==> src/rtl/mxse_pkg.sv <==
// Shared types and default timing constants for the FSB refresh/timeout block.
// Defaults assume a 25 MHz FSB clock: 16*24 clocks gives a ~15.4 us refresh interval.
package mxse_pkg;

   typedef enum logic [1:0] {
      IDLE   = 2'd0,
      PEND   = 2'd1,
      URGENT = 2'd2
   } refState_t;

   localparam int PRE_DIV   = 16;
   localparam int REF_TICKS = 24;
   localparam int TIMEOUT_A = 16;
   localparam int TIMEOUT_B = 255;

   // Bits needed to hold 0..maxVal, never less than one.
   function automatic int cntWidth(input int maxVal);
      int w;
      w = 1;
      while ((1 << w) <= maxVal) w = w + 1;
      return w;
   endfunction

endpackage

==> src/rtl/ref_timeout_cnt_if.sv <==
// Bundles the refresh handshake and bus-timeout signals between the FSB/RAM logic and the scheduler.
// master = the surrounding FSB/RAM side, slave = the scheduler itself.
interface ref_timeout_cnt_if;

   logic CACT;
   logic RefAck;
   logic RefReq;
   logic RefUrgent;
   logic TimeoutA;
   logic TimeoutB;

   modport master (
      output CACT,
      output RefAck,
      input  RefReq,
      input  RefUrgent,
      input  TimeoutA,
      input  TimeoutB
   );

   modport slave (
      input  CACT,
      input  RefAck,
      output RefReq,
      output RefUrgent,
      output TimeoutA,
      output TimeoutB
   );

endinterface

==> src/rtl/ref_sched.sv <==
// Prescaler + interval counter + refresh request FSM; first request preDiv*refTicks clocks after reset.
// Request outputs decode the registered state, so they move on the edge that samples expire/RefAck.
module ref_sched
   import mxse_pkg::*;
#(
   parameter int preDiv   = PRE_DIV,
   parameter int refTicks = REF_TICKS
) (
   input  logic CLK_FSB,
   input  logic RES,
   input  logic refAck,
   output logic refReq,
   output logic refUrgent
);

   localparam int PW = cntWidth(preDiv - 1);
   localparam int IW = cntWidth(refTicks - 1);

   logic [PW-1:0] preCnt;
   logic [IW-1:0] intCnt;
   logic          tick;
   logic          expire;
   refState_t     state;
   refState_t     stateNext;

   assign tick   = (preCnt == PW'(preDiv - 1));
   assign expire = tick && (intCnt == IW'(refTicks - 1));

   always_ff @(posedge CLK_FSB) begin
      if (RES) begin
         preCnt <= '0;
         intCnt <= '0;
      end else begin
         preCnt <= tick ? '0 : preCnt + PW'(1);
         if (tick) begin
            intCnt <= (intCnt == IW'(refTicks - 1)) ? '0 : intCnt + IW'(1);
         end
      end
   end

   always_ff @(posedge CLK_FSB) begin
      if (RES) begin
         state <= IDLE;
      end else begin
         state <= stateNext;
      end
   end

   // An ack coinciding with expire serves the old request and raises a fresh one.
   always_comb begin
      stateNext = state;
      case (state)
         IDLE: begin
            if (expire) stateNext = PEND;
         end
         PEND: begin
            if (refAck && !expire)      stateNext = IDLE;
            else if (expire && !refAck) stateNext = URGENT;
            else                        stateNext = PEND;
         end
         URGENT: begin
            if (refAck && !expire)     stateNext = IDLE;
            else if (refAck && expire) stateNext = PEND;
            else                       stateNext = URGENT;
         end
         default: stateNext = IDLE;
      endcase
   end

   assign refReq    = (state == PEND) || (state == URGENT);
   assign refUrgent = (state == URGENT);

endmodule

==> src/rtl/ref_timeout_cnt.sv <==
// DRAM refresh scheduler plus saturating bus-cycle timeout counter, all on CLK_FSB.
// Timeouts are registered: set on the edge whose incremented count hits the threshold, cleared by any CACT-low edge.
module ref_timeout_cnt
   import mxse_pkg::*;
#(
   parameter int preDiv   = PRE_DIV,
   parameter int refTicks = REF_TICKS,
   parameter int timeoutA = TIMEOUT_A,
   parameter int timeoutB = TIMEOUT_B
) (
   input  logic             CLK_FSB,
   input  logic             RES,
   ref_timeout_cnt_if.slave bus
);

   localparam int TW = cntWidth(timeoutB);

   logic [TW-1:0] toCnt;
   logic [TW-1:0] toCntInc;
   logic          toA;
   logic          toB;

   ref_sched #(
      .preDiv   (preDiv),
      .refTicks (refTicks)
   ) u_ref_sched (
      .CLK_FSB   (CLK_FSB),
      .RES       (RES),
      .refAck    (bus.RefAck),
      .refReq    (bus.RefReq),
      .refUrgent (bus.RefUrgent)
   );

   assign toCntInc = (toCnt == TW'(timeoutB)) ? toCnt : toCnt + TW'(1);

   // A single CACT-low sample between cycles is enough to restart the count.
   always_ff @(posedge CLK_FSB) begin
      if (RES || !bus.CACT) begin
         toCnt <= '0;
         toA   <= 1'b0;
         toB   <= 1'b0;
      end else begin
         toCnt <= toCntInc;
         if (toCntInc == TW'(timeoutA)) toA <= 1'b1;
         if (toCntInc == TW'(timeoutB)) toB <= 1'b1;
      end
   end

   assign bus.TimeoutA = toA;
   assign bus.TimeoutB = toB;

endmodule

==> src/flat_wrapper.sv <==
// flat-port wrapper written by rule: the top's interface ports become plain ports
module ref_timeout_cnt_flat import mxse_pkg::*;
#(
   parameter int preDiv   = PRE_DIV,
   parameter int refTicks = REF_TICKS,
   parameter int timeoutA = TIMEOUT_A,
   parameter int timeoutB = TIMEOUT_B
)
  (CLK_FSB, RES, bus_CACT, bus_RefAck, bus_RefReq, bus_RefUrgent, bus_TimeoutA, bus_TimeoutB);
  ref_timeout_cnt_if bus_i ();
  input  logic CLK_FSB;
  input  logic RES;
  input wire logic [$bits(bus_i.CACT)-1:0] bus_CACT;
  input wire logic [$bits(bus_i.RefAck)-1:0] bus_RefAck;
  output wire logic [$bits(bus_i.RefReq)-1:0] bus_RefReq;
  output wire logic [$bits(bus_i.RefUrgent)-1:0] bus_RefUrgent;
  output wire logic [$bits(bus_i.TimeoutA)-1:0] bus_TimeoutA;
  output wire logic [$bits(bus_i.TimeoutB)-1:0] bus_TimeoutB;
  assign bus_i.CACT = bus_CACT;
  assign bus_i.RefAck = bus_RefAck;
  assign bus_RefReq = bus_i.RefReq;
  assign bus_RefUrgent = bus_i.RefUrgent;
  assign bus_TimeoutA = bus_i.TimeoutA;
  assign bus_TimeoutB = bus_i.TimeoutB;
  ref_timeout_cnt #(.preDiv(preDiv), .refTicks(refTicks), .timeoutA(timeoutA), .timeoutB(timeoutB)) u_core (.CLK_FSB(CLK_FSB), .RES(RES), .bus(bus_i));
endmodule
==> config.mk <==
export PLATFORM = ihp-sg13g2
export DESIGN_NAME = ref_timeout_cnt_flat
export DESIGN_NICKNAME = d
export VERILOG_FILES = /design/src/rtl/mxse_pkg.sv /design/src/rtl/ref_timeout_cnt_if.sv /design/src/rtl/ref_sched.sv /design/src/rtl/ref_timeout_cnt.sv /design/src/flat_wrapper.sv
export SDC_FILE = /design/constraint.sdc
export NUM_CORES = 1
export LEC_CHECK = 0
export ABC_AREA = 1
export BUFFER_PORTS_ARGS = -buffer_cell sg13g2_buf_1
export CAP_MARGIN = 15
export CORE_MARGIN = 20
export CORE_UTILIZATION = 35
export DETAILED_ROUTE_END_ITERATION = 16
export PLACE_DENSITY = 0.49
export SKIP_CTS_REPAIR_TIMING = 1
export SLEW_MARGIN = 15
export SYNTH_ARGS = -nofsm -noshare
export SYNTH_HDL_FRONTEND = slang
export SYNTH_SLANG_ARGS = --single-unit
==> constraint.sdc <==
create_clock -name CLK_FSB -period 2.6 [get_ports CLK_FSB]
set_clock_uncertainty 0.1 [all_clocks]
set_input_delay 0.52 -clock CLK_FSB [delete_from_list [all_inputs] [get_ports CLK_FSB]]
set_output_delay 0.52 -clock CLK_FSB [all_outputs]
set_load 0.02 [all_outputs]
# After elaboration in Yosys (flattened, before gate mapping)
# Cells that the tools add are included.
# Widths: inputs -> output; s select.
word_totals:
  latchBits: 0
  mem_count: 0
  input_bits: 4
  word_cells: 36
  output_inout_bits: 4
  rom_bits: 0
  mem_bits_rw: 0
  ff_bits: 21
classes:
  shift: 0
  n_eq_ne: 8
  multipliers: 0
  addsub: 3
  n_mux: 8
  bitwise: 0
  magnitude_cmp: 0
  reduce_logical: 11
  div_mod_pow: 0
ops:
  columns: ["cell", "n"]
  rows:
  - ["$eq 8x8->1 const B", 2]
  - ["$mux 2", 5]
  - ["$add 8x1->8 const B", 1]
  - ["$eq 8x5->1 const B", 1]
  - ["$mux 8", 1]
  - ["$pmux 2 s3", 1]
  - ["$add 5x1->5 const B", 1]
  - ["$eq 5x5->1 const B", 1]
  - ["$mux 5", 1]
  - ["$add 4x1->4 const B", 1]
  - ["$eq 4x4->1 const B", 1]
  - ["$logic_and 1x1->1", 4]
  - ["$logic_not 1->1", 3]
  - ["$eq 2x1->1 const B", 1]
  - ["$eq 2x2->1 const B", 1]
  - ["$logic_not 2->1", 1]
  - ["$logic_or 1x1->1", 2]
  - ["$ne 2x2->1 const B", 1]
  - ["$reduce_or 2->1", 1]

# Longest topological paths before layout
# Gate-level depths: netlist of the first run.
depth:
  word_depth: 6
  ltp_mapped: 10
  ltp_nobuf: 10

# Cells and area by module
# Synthesis of the first run repeated with hierarchy kept, for this count alone.
hier_totals:
  hier_cells: 122
  area_unflattened_um2: 1881.5
modules_own_cells:
  columns: ["module", "cells_each", "instances", "seq_area_each_um2", "area_each_um2"]
  rows:
  - ["ref_sched", 64, 1, 538.9, 974.3]
  - ["ref_timeout_cnt", 58, 1, 489.9, 907.2]

# Worst setup path after synthesis of the first run
# OpenSTA, ideal clock, no wires.
synth_timing:
  path_type: "input-to-reg"
  startpoint: "input port RES"
  endpoint: "register u_core.toCnt[5]"
  required_ps: 2384
  setup_time_ps: 116
  path_slack_ps: 1428
  cell_stages: 4
  arrival_time_ps: 956
  cell_sequence: "inv_1 nand2_1 a21oi_1 and2_1"
synth_via:
  elab_chain_len: 1
synth_rtl:
  columns: ["item", "line", "rtl"]
  rows:
  - ["from (decl)", "flat_wrapper.sv:12", "input logic RES;"]
  - ["$logic_or 1x1->1", "ref_timeout_cnt.sv:38", "if (RES || !bus.CACT) begin"]
  - ["to (signal assigned)", "ref_timeout_cnt.sv:43", "toCnt <= toCntInc;"]
  - ["to (decl)", "ref_timeout_cnt.sv:18", "logic [TW-1:0] toCnt;"]
# No other way between the ends.
# A chain may end at the register's enable or synchronous reset.

# Final worst setup path of the first run
layout_timing:
  startpoint: "register u_core.u_ref_sched.state[0]"
  endpoint: "output port bus_RefReq"
layout_via:
  elab_chain_len: 2
  elab_cells_between_ends: 3
layout_rtl:
  columns: ["item", "line", "rtl"]
  rows:
  - ["from (decl)", "ref_sched.sv:23", "refState_t state;"]
  - ["from (signal assigned)", "ref_sched.sv:45", "state <= stateNext;"]
  - ["$eq 2x1->1 or $eq 2x2->1 (tied branches)", "ref_sched.sv:70", "assign refReq = (state == PEND) || (state == URGENT);"]
  - ["$logic_or 1x1->1 (*)", "ref_sched.sv:70", null]
  - ["to (decl)", "flat_wrapper.sv:15", "output wire logic [$bits(bus_i.RefReq)-1:0] bus_RefReq;"]
# Mark *: on every way between the ends. The rest lies on a longest branch, timed or not.

==> flow_summary.ini, run 1 <==
[status]
run_status = completed

[sta]
fin_crit_sh = 0.5015
fin_tns_setup_ps = 0
maxSlewHeadroom = 0.9016
hold_violations = 0
drv_fanout = 0
slew_violations = 0
period_minus_slack_ps = 1304
finalSetupViolations = 0
worst_pin_slew_ps = 246.8
rsz0062_at_grt = false
fmaxAchievable_mhz = 766.9

[floorplan]
die_w_um = 112.2
die_area_um2 = 12580
num_io_pins = 8
rows = 18
num_tap_cells = 0
initial_core_util = 0.3722
die_y_um = 112.2
coreArea_um2 = 4899

[grt]
grt-ovfl-total = 0
grt_max_degree = 8
antenna_found_initial = 0
grtUsageTotal = 0.03076
grt_pass1_vias = 739
grt_first_pass_wirelength_mm = 4.096

[setup_path]
crit_start = u_core.u_ref_sched.state[0]$_SDFFE_PP0P_
crit_fanout = 3
worstPathArrival_ps = 680
crit_type = register to output port
r2r_start = u_core.toCnt[0]$_SDFF_PP0_
cp.required_ps = 1980
start_kind = register
worstSetupEndpointType = output port
r2r_cells = 8

[synthesis]
syn_area_um2 = 1823
syn_area_per_cell_um2 = 16.14
yosysWarningCount = 1
synth-seq-cells = 21
ys_types = 20
synthCells = 113
synth_sequential_area_ratio = 0.5642

[place]
hpwl_mm = 1.916
io_buffers = 7
place.gp.congestion = 0.4545
placed_cell_area_um2 = 2018

[layout]
syn2layout_area_growth_pct = 15.52
fin_nets = 151
diodes = 0
seq_area_um2 = 1029
fin_util = 0.4300
postLayoutCellArea_um2 = 2107
most-common-layout-cells = dfrbpq_1, tiehi, inv_1, nor2_1
multi_input_area_um2 = 696.7
drive_gt1_frac = 0.1014
nFillCells = 303

[routing]
vias = 711
drc = 0
via_per_inst = 4.804
ant_nets = 0
routed_wl_mm = 2.429
drtIter0Drc = 49
avgRoutedWirePerCell_um = 16.41
first_pass_iters = 4

[clock_tree]
cts_root_buffer = buf_4
cts_buffer_depth = 2
cts_buffers = 5
tritoncts = built
clock_latency_ps = 190
cts.clk_slew.worst_paths_ps = 40
cts.sink_count = 21
cts-htree-levels = 2

[pwr]
p_leak_nw = 180.7
vdd_ir_drop_max_uv = 2473
power_mw = 0.6050
power-per-cell-area_nw_per_um2 = 287.2

[worst_hold_path]
hold-path-cell-count = 1
min_from = u_core.u_ref_sched.preCnt[0]$_SDFF_PP0_
hold_class = register to register

[job]
maxCapViolCount = 0
where the power goes:
part           total, mW  internal (mW)  switching (mW)
clock              0.148         0.0743          0.0738
sequential         0.443          0.441         0.00234
combinational     0.0135        0.00389         0.00958
sequential cells by signal, indices dropped and copies added (netlist names):
register,flops
u_core.u_ref_sched.intCnt,5
u_core.u_ref_sched.preCnt,4
u_core.bus.TimeoutB,1
u_core.bus.TimeoutA,1
u_core.u_ref_sched.state,2
u_core.toCnt,8
critical path: stages (launching register included):
cell,delay [ps]
dfrbpq_1,210
xnor2_1,110
inv_1,60
buf_1,120
layer usage:
layer	GRT usage	vias up	part of all wire	wire length [um]
Metal5	0	-	0	0
Metal2	0.08946	279	0.64	1545
Metal1	-	424	-	-
Metal4	0	0	0.011	26
Metal3	0.04027	8	0.35	858
final timing paths:
check / to / slack [ps]
worst max-delay path: bus_RefReq / 1300
worst min-delay path: u_core.u_ref_sched.preCnt[0]$_SDFF_PP0_ / 190
worst max register to register: u_core.bus.TimeoutB$_SDFFE_PP0P_ / 1390
worst min register to register: u_core.u_ref_sched.preCnt[0]$_SDFF_PP0_ / 190
per-stage QoR:
stage | instances | setup slack (ps) | hold WS [ps]
2_1_floorplan | 133 | 1428 | 156.2
3_3_place_gp | 140 | 1196 | 172.9
3_5_place_dp | 140 | 1145 | 178.8
4_1_cts | 148 | 1285 | 192.2
5_1_grt | 148 | 1235 | 219.0
6_report | 148 | 1296 | 186.1
logic make-up after synthesis:
kind of cell | count (synthesis) | synth area share
flops | 21 | 0.5642
other cells | 1 | 0.003980
xor+xnor | 4 | 0.03184
compound gates | 18 | 0.08955
buf+inv | 15 | 0.04975
simple gates | 54 | 0.2607
layout make-up:
cell class | count | area share
Sequential cell | 21 | 0.4884
Multi-Input combinational cell | 76 | 0.3307
Tie cell | 21 | 0.07235
Inverter | 14 | 0.03876
Clock buffer | 5 | 0.03445
Timing Repair Buffer | 8 | 0.02756
Clock inverter | 3 | 0.007752
synth_stat cells (all sizes together):
| library cell | count | area [um^2] |
|---|---|---|
| tiehi | 1 | 7.258 |
| nor2 | 14 | 105.2 |
| xor2 | 1 | 14.52 |
| nand2 | 16 | 134.3 |
| xnor2 | 3 | 43.55 |
| o21ai | 7 | 63.50 |
| nor3 | 10 | 105.2 |
| nand3 | 4 | 36.29 |
| nor2b | 7 | 67.13 |
| nand2b | 2 | 18.14 |
| inv | 14 | 81.65 |
| dfrbpq | 21 | 1029 |
| buf | 1 | 9.072 |
| and2 | 1 | 9.072 |
| a21oi | 11 | 99.79 |
Note: power is estimated with default switching activity, not from simulation.
==> inputs of run 2 (changes only) <==
--- a/config.mk
+++ b/config.mk
@@ -5,7 +5,7 @@
 export SDC_FILE = /design/constraint.sdc
 export NUM_CORES = 1
 export LEC_CHECK = 0
-export ABC_AREA = 1
+export ABC_AREA = 0
 export BUFFER_PORTS_ARGS = -buffer_cell sg13g2_buf_1
 export CAP_MARGIN = 15
 export CORE_MARGIN = 20
==> constraint.sdc (replaced) <==
create_clock -name CLK_FSB -period 1.3 [get_ports CLK_FSB]
set_clock_uncertainty 0.1 [all_clocks]
set_input_delay 0.26 -clock CLK_FSB [delete_from_list [all_inputs] [get_ports CLK_FSB]]
set_output_delay 0.26 -clock CLK_FSB [all_outputs]
set_load 0.02 [all_outputs]
==> flow_summary.ini, run 2 <==
[synthesis]
yosysWarningCount = 1
yosys-top-cells-count = dfrbpq_1, nor2_1, a21oi_1
synthFlopType = dfrbpq_1
synth_sequential_area_ratio = 0.5659
synthCells = 105
synth.largest_area_cell = dfrbpq_1
yosysMostFrequentCell = dfrbpq_1
syn_area_per_cell_um2 = 17.31
ys_types = 23
synth_top_cell_area_share = 0.5659
synthTopCellsByArea = dfrbpq_1, a21oi_1, nor2_1
synth-seq-cells = 21
syn_area_um2 = 1818

[clock_tree]
cts-htree-levels = 2
cts_root_buffer = buf_4
cts.sink_count = 21
cts_buffer_depth = 2
cts_buffers = 5
clock_latency_ps = 190
tritoncts = built
cts.clk_slew.worst_paths_ps = 40

[sta]
fin_crit_sh = 0.8634
finalSetupViolations = 0
maxSlewHeadroom = 0.9061
slew_violations = 0
drv_fanout = 0
worst_pin_slew_ps = 235.4
hold_violations = 0
fmaxAchievable_mhz = 890.9
rsz0062_at_grt = false
period_minus_slack_ps = 1122
setup_slack_ps = 177.6
fin_tns_setup_ps = 0

[routing]
ant_nets = 0
avgRoutedWirePerCell_um = 16.86
vias = 726
drc = 0
routed_wl_mm = 2.361
drtIter0Drc = 22
first_pass_iters = 4
via_per_inst = 5.186

[setup_path]
crit_family = simple AND/OR/NAND/NOR gates
start_kind = register
crit_type = register to output port
path_cells = nor2b_1 > or2_1 > buf_1
crit_fanout = 4
r2r_end = u_core.u_ref_sched.state[1]$_SDFFE_PP0P_
crit_start = u_core.u_ref_sched.state[0]$_SDFFE_PP0P_
r2r_cells = 4
endpoint = bus_RefReq
critPathSlowestCell = dfrbpq_1
path_buf_inv = 1
worstSetupEndpointType = output port
rrSetupSlack_ps = 200
cp.required_ps = 940
r2r_start = u_core.u_ref_sched.preCnt[1]$_SDFF_PP0_
slowest_delay_ps = 210
cp.depth = 3
worstPathArrival_ps = 760

[grt]
grt_first_pass_wirelength_mm = 4.024
grt_max_degree = 9
grt-ovfl-total = 0
antenna_found_initial = 0
grtUsageTotal = 0.02972
grt_pass1_vias = 732

[place]
dp.cells = 132
hpwl_mm = 1.771
place.gp.congestion = 0.4531
io_buffers = 7
place_ws_ps = 209.2

[job]
maxCapViolCount = 0

[pwr]
p_leak_nw = 176.7
vdd_ir_drop_max_uv = 6036
power-per-cell-area_nw_per_um2 = 577.7

[status]
run_status = completed

[layout]
drive_gt1_frac = 0.05000
nFillCells = 311
most-common-layout-cells = dfrbpq_1, tiehi, nor2_1, a21oi_1, buf_1
top_register = u_core.toCnt
diodes = 0
syn2layout_area_growth_pct = 15.57
multi_input_area_um2 = 725.8
largest_register_ff_count = 8
seq_area_um2 = 1029
fin_nets = 143
finalNonFillerCells = 140
top_regs = u_core.toCnt: 8 flops, u_core.u_ref_sched.intCnt: 5 flops, u_core.u_ref_sched.preCnt: 4 flops

[floorplan]
die_area_um2 = 12560
num_io_pins = 8
coreArea_um2 = 4866
die_w_um = 112.1
die_y_um = 112.1
rows = 18
initial_core_util = 0.3736
num_tap_cells = 0

[worst_hold_path]
hold_class = input port to register
==> run 2: cell count changes after synthesis, moves of 3 or more <==
cell,before,now
nand3_1,4,9
nand4_1,0,4
nor3_1,8,3
and4_1,0,3
xor2_1,1,4
inv_1,13,6
nand2_1,11,4
nand2_2,5,0
==> run 2: per-layer routing <==
metal | wire length [um] | vias up | track usage
Metal4 | 6 | 0 | 0
Metal3 | 891 | 4 | 0.04258
Metal1 | - | 426 | -
Metal2 | 1463 | 296 | 0.08158
Metal5 | 0 | - | 0
==> run 2: logic make-up after synthesis <==
kind of cell | share of synthesized area
AND/OR/NAND/NOR | 0.2615
XOR/XNOR | 0.04790
AO/OA/AOI/OAI | 0.08982
flip-flops | 0.5659
buffers and inverters | 0.03094
other | 0.003992
==> run 2: worst min path at each step <==
stage / depth (start not counted) / to / startpoint
global placement: 2 / u_core.bus.TimeoutA$_SDFFE_PP0P_ / u_core.bus.TimeoutA$_SDFFE_PP0P_
detailed placement: 2 / u_core.bus.TimeoutA$_SDFFE_PP0P_ / u_core.bus.TimeoutA$_SDFFE_PP0P_
finish: 2 / u_core.u_ref_sched.intCnt[3]$_SDFFE_PP0P_ / RES
floorplan: 1 / u_core.toCnt[0]$_SDFF_PP0_ / u_core.toCnt[0]$_SDFF_PP0_
CTS: 2 / u_core.u_ref_sched.state[1]$_SDFFE_PP0P_ / bus_RefAck
global route: 2 / u_core.u_ref_sched.state[1]$_SDFFE_PP0P_ / bus_RefAck
==> run 2: power breakdown <==
part	internal, mW	switching (mW)
Sequential	0.883	0.00722
Clock	0.149	0.148
Combinational	0.00835	0.0182
==> run 2: cell type report <==
| type | instances | area share |
|---|---|---|
| inverter | 6 | 0.01554 |
| multi-input combinational | 74 | 0.3454 |
| clock buffer | 5 | 0.03454 |
| clock inverter | 3 | 0.007772 |
| tie | 21 | 0.07254 |
| timing repair buffer | 10 | 0.03454 |
| sequential | 21 | 0.4896 |
==> run 2: stage by stage <==
| step | area [um^2] | power [mW] | hold WS [ps] | util |
|---|---|---|---|---|
| floorplan | 1963 | 0.9197 | 176.3 | - |
| global placement | 2012 | 0.9277 | 167.9 | 0.4135 |
| detailed placement | 2012 | 0.9280 | 172.5 | 0.4135 |
| CTS | 2101 | 1.228 | 150.8 | 0.4318 |
| global route | 2101 | 1.263 | 151.7 | 0.4318 |
| finish | 2101 | 1.214 | 160.3 | 0.4318 |
==> inputs of run 3 (changes only) <==
==> constraint.sdc (replaced) <==
create_clock -name CLK_FSB -period 1.3 [get_ports CLK_FSB]
set_clock_uncertainty 0.1 [all_clocks]
set_input_delay 0.195 -clock CLK_FSB [delete_from_list [all_inputs] [get_ports CLK_FSB]]
set_output_delay 0.195 -clock CLK_FSB [all_outputs]
set_load 0.02 [all_outputs]
==> flow_summary.ini, run 3 (same netlist as run 2, synthesis figures left out) <==
[setup_path]
r2r_start = u_core.u_ref_sched.preCnt[0]$_SDFF_PP0_
worstPathArrival_ps = 1080
cp.required_ps = 1260
worstSetupEndpointType = register
crit_start = u_core.u_ref_sched.preCnt[0]$_SDFF_PP0_
crit_type = register to register
crit_fanout = 6
start_kind = register

[pwr]
power_mw = 1.216
vdd_ir_drop_max_uv = 3536
power-per-cell-area_nw_per_um2 = 578.6
p_leak_nw = 177.8

[routing]
routed_wl_mm = 2.458
avgRoutedWirePerCell_um = 17.56
drtIter0Drc = 50
wl_metal2_mm = 1.505
dr_wl_metal3_um = 935
wl_metal4_um = 17
first_pass_iters = 4
drc = 0
via_per_inst = 5.307
ant_nets = 0
vias = 743

[sta]
maxSlewHeadroom = 0.9044
finalSetupViolations = 0
worst_pin_slew_ps = 239.8
fin_crit_sh = 0.8546
rsz0062_at_grt = false
period_minus_slack_ps = 1111
slew_violations = 0
setup_slack_ps = 189.0
fin_tns_setup_ps = 0
hold_violations = 0
fmaxAchievable_mhz = 900.1
drv_fanout = 0

[clock_tree]
cts.sink_count = 21
cts.clk_slew.worst_paths_ps = 40
cts_buffers = 5
tritoncts = built
cts-htree-levels = 2
cts_buffer_depth = 2
cts_root_buffer = buf_4
clock_latency_ps = 190

[layout]
fin_nets = 143
fin_util = 0.4318
drive_gt1_frac = 0.05000
most-common-layout-cells = dfrbpq_1, tiehi, nor2_1, a21oi_1, buf_1
finalNonFillerCells = 140
top_regs = u_core.toCnt: 8 flops, u_core.u_ref_sched.intCnt: 5 flops, u_core.u_ref_sched.preCnt: 4 flops
nFillCells = 302
syn2layout_area_growth_pct = 15.57
diodes = 0
top_register = u_core.toCnt
largest_register_ff_count = 8

[grt]
grt_pass1_vias = 737
grt-ovfl-total = 0
grt_first_pass_wirelength_mm = 4.125
grtUsageTotal = 0.03047
grt_max_degree = 9
antenna_found_initial = 0

[floorplan]
initial_core_util = 0.3736
rows = 18
die_area_um2 = 12560
die_w_um = 112.1
coreArea_um2 = 4866
die_y_um = 112.1
num_tap_cells = 0
num_io_pins = 8

[job]
maxCapViolCount = 0

[place]
dp.cells = 132
io_buffers = 7
place_ws_ps = 191.6
hpwl_mm = 1.835
place.gp.congestion = 0.4531

[worst_hold_path]
min_from = bus_RefAck
hold_class = input port to register

[status]
run_status = completed
[run 3: cell counts in the layout (fill, tap and decap cells not counted)]
Identical to the previous run, type by type.
[run 3: report_power, final]
part           internal, mW  switching [mW]  total, mW
Clock                 0.149           0.149      0.298
Sequential            0.884         0.00768      0.891
Combinational       0.00836          0.0182     0.0265
[run 3: final timing paths]
check                                                           endpoint  slack [ps]  depth (start not counted)
worst max-delay path            u_core.u_ref_sched.state[1]$_SDFFE_PP0P_         190                          4
worst min-delay path            u_core.u_ref_sched.state[1]$_SDFFE_PP0P_          80                          2
worst max register to register  u_core.u_ref_sched.state[1]$_SDFFE_PP0P_         190                          4
worst min register to register          u_core.bus.TimeoutA$_SDFFE_PP0P_         190                          2
[run 3: critical path, cell delays in order (launching register included)]
cell      delay, ps
dfrbpq_1        240
nand4_1         240
nor4_2          210
a21oi_1         120
nor3_2           70
[run 3: routing by layer]
metal | GRT usage | part of all wire | up-vias
Metal5 | 0 | 0 | -
Metal4 | 0 | 0.0069 | 0
Metal3 | 0.04085 | 0.38 | 8
Metal2 | 0.08743 | 0.61 | 311
Metal1 | - | - | 424
[run 3: area by class of cell]
type	count	area, um^2	share of cell area
tie cells	21	152.4	0.07254
repair buffers	10	72.58	0.03454
multi-input cells	74	725.8	0.3454
inverters	6	32.66	0.01554
clock inverters	3	16.33	0.007772
flip-flops and latches	21	1029	0.4896
clock buffers	5	72.58	0.03454
[run 3: stage by stage]
| stage | hold WS, ps | instance area, um^2 |
|---|---|---|
| detailed placement | 173.0 | 2012 |
| floorplan | 151.3 | 1963 |
| CTS | 72.11 | 2101 |
| global placement | 170.0 | 2012 |
| finish | 77.65 | 2101 |
| global route | 71.68 | 2101 |
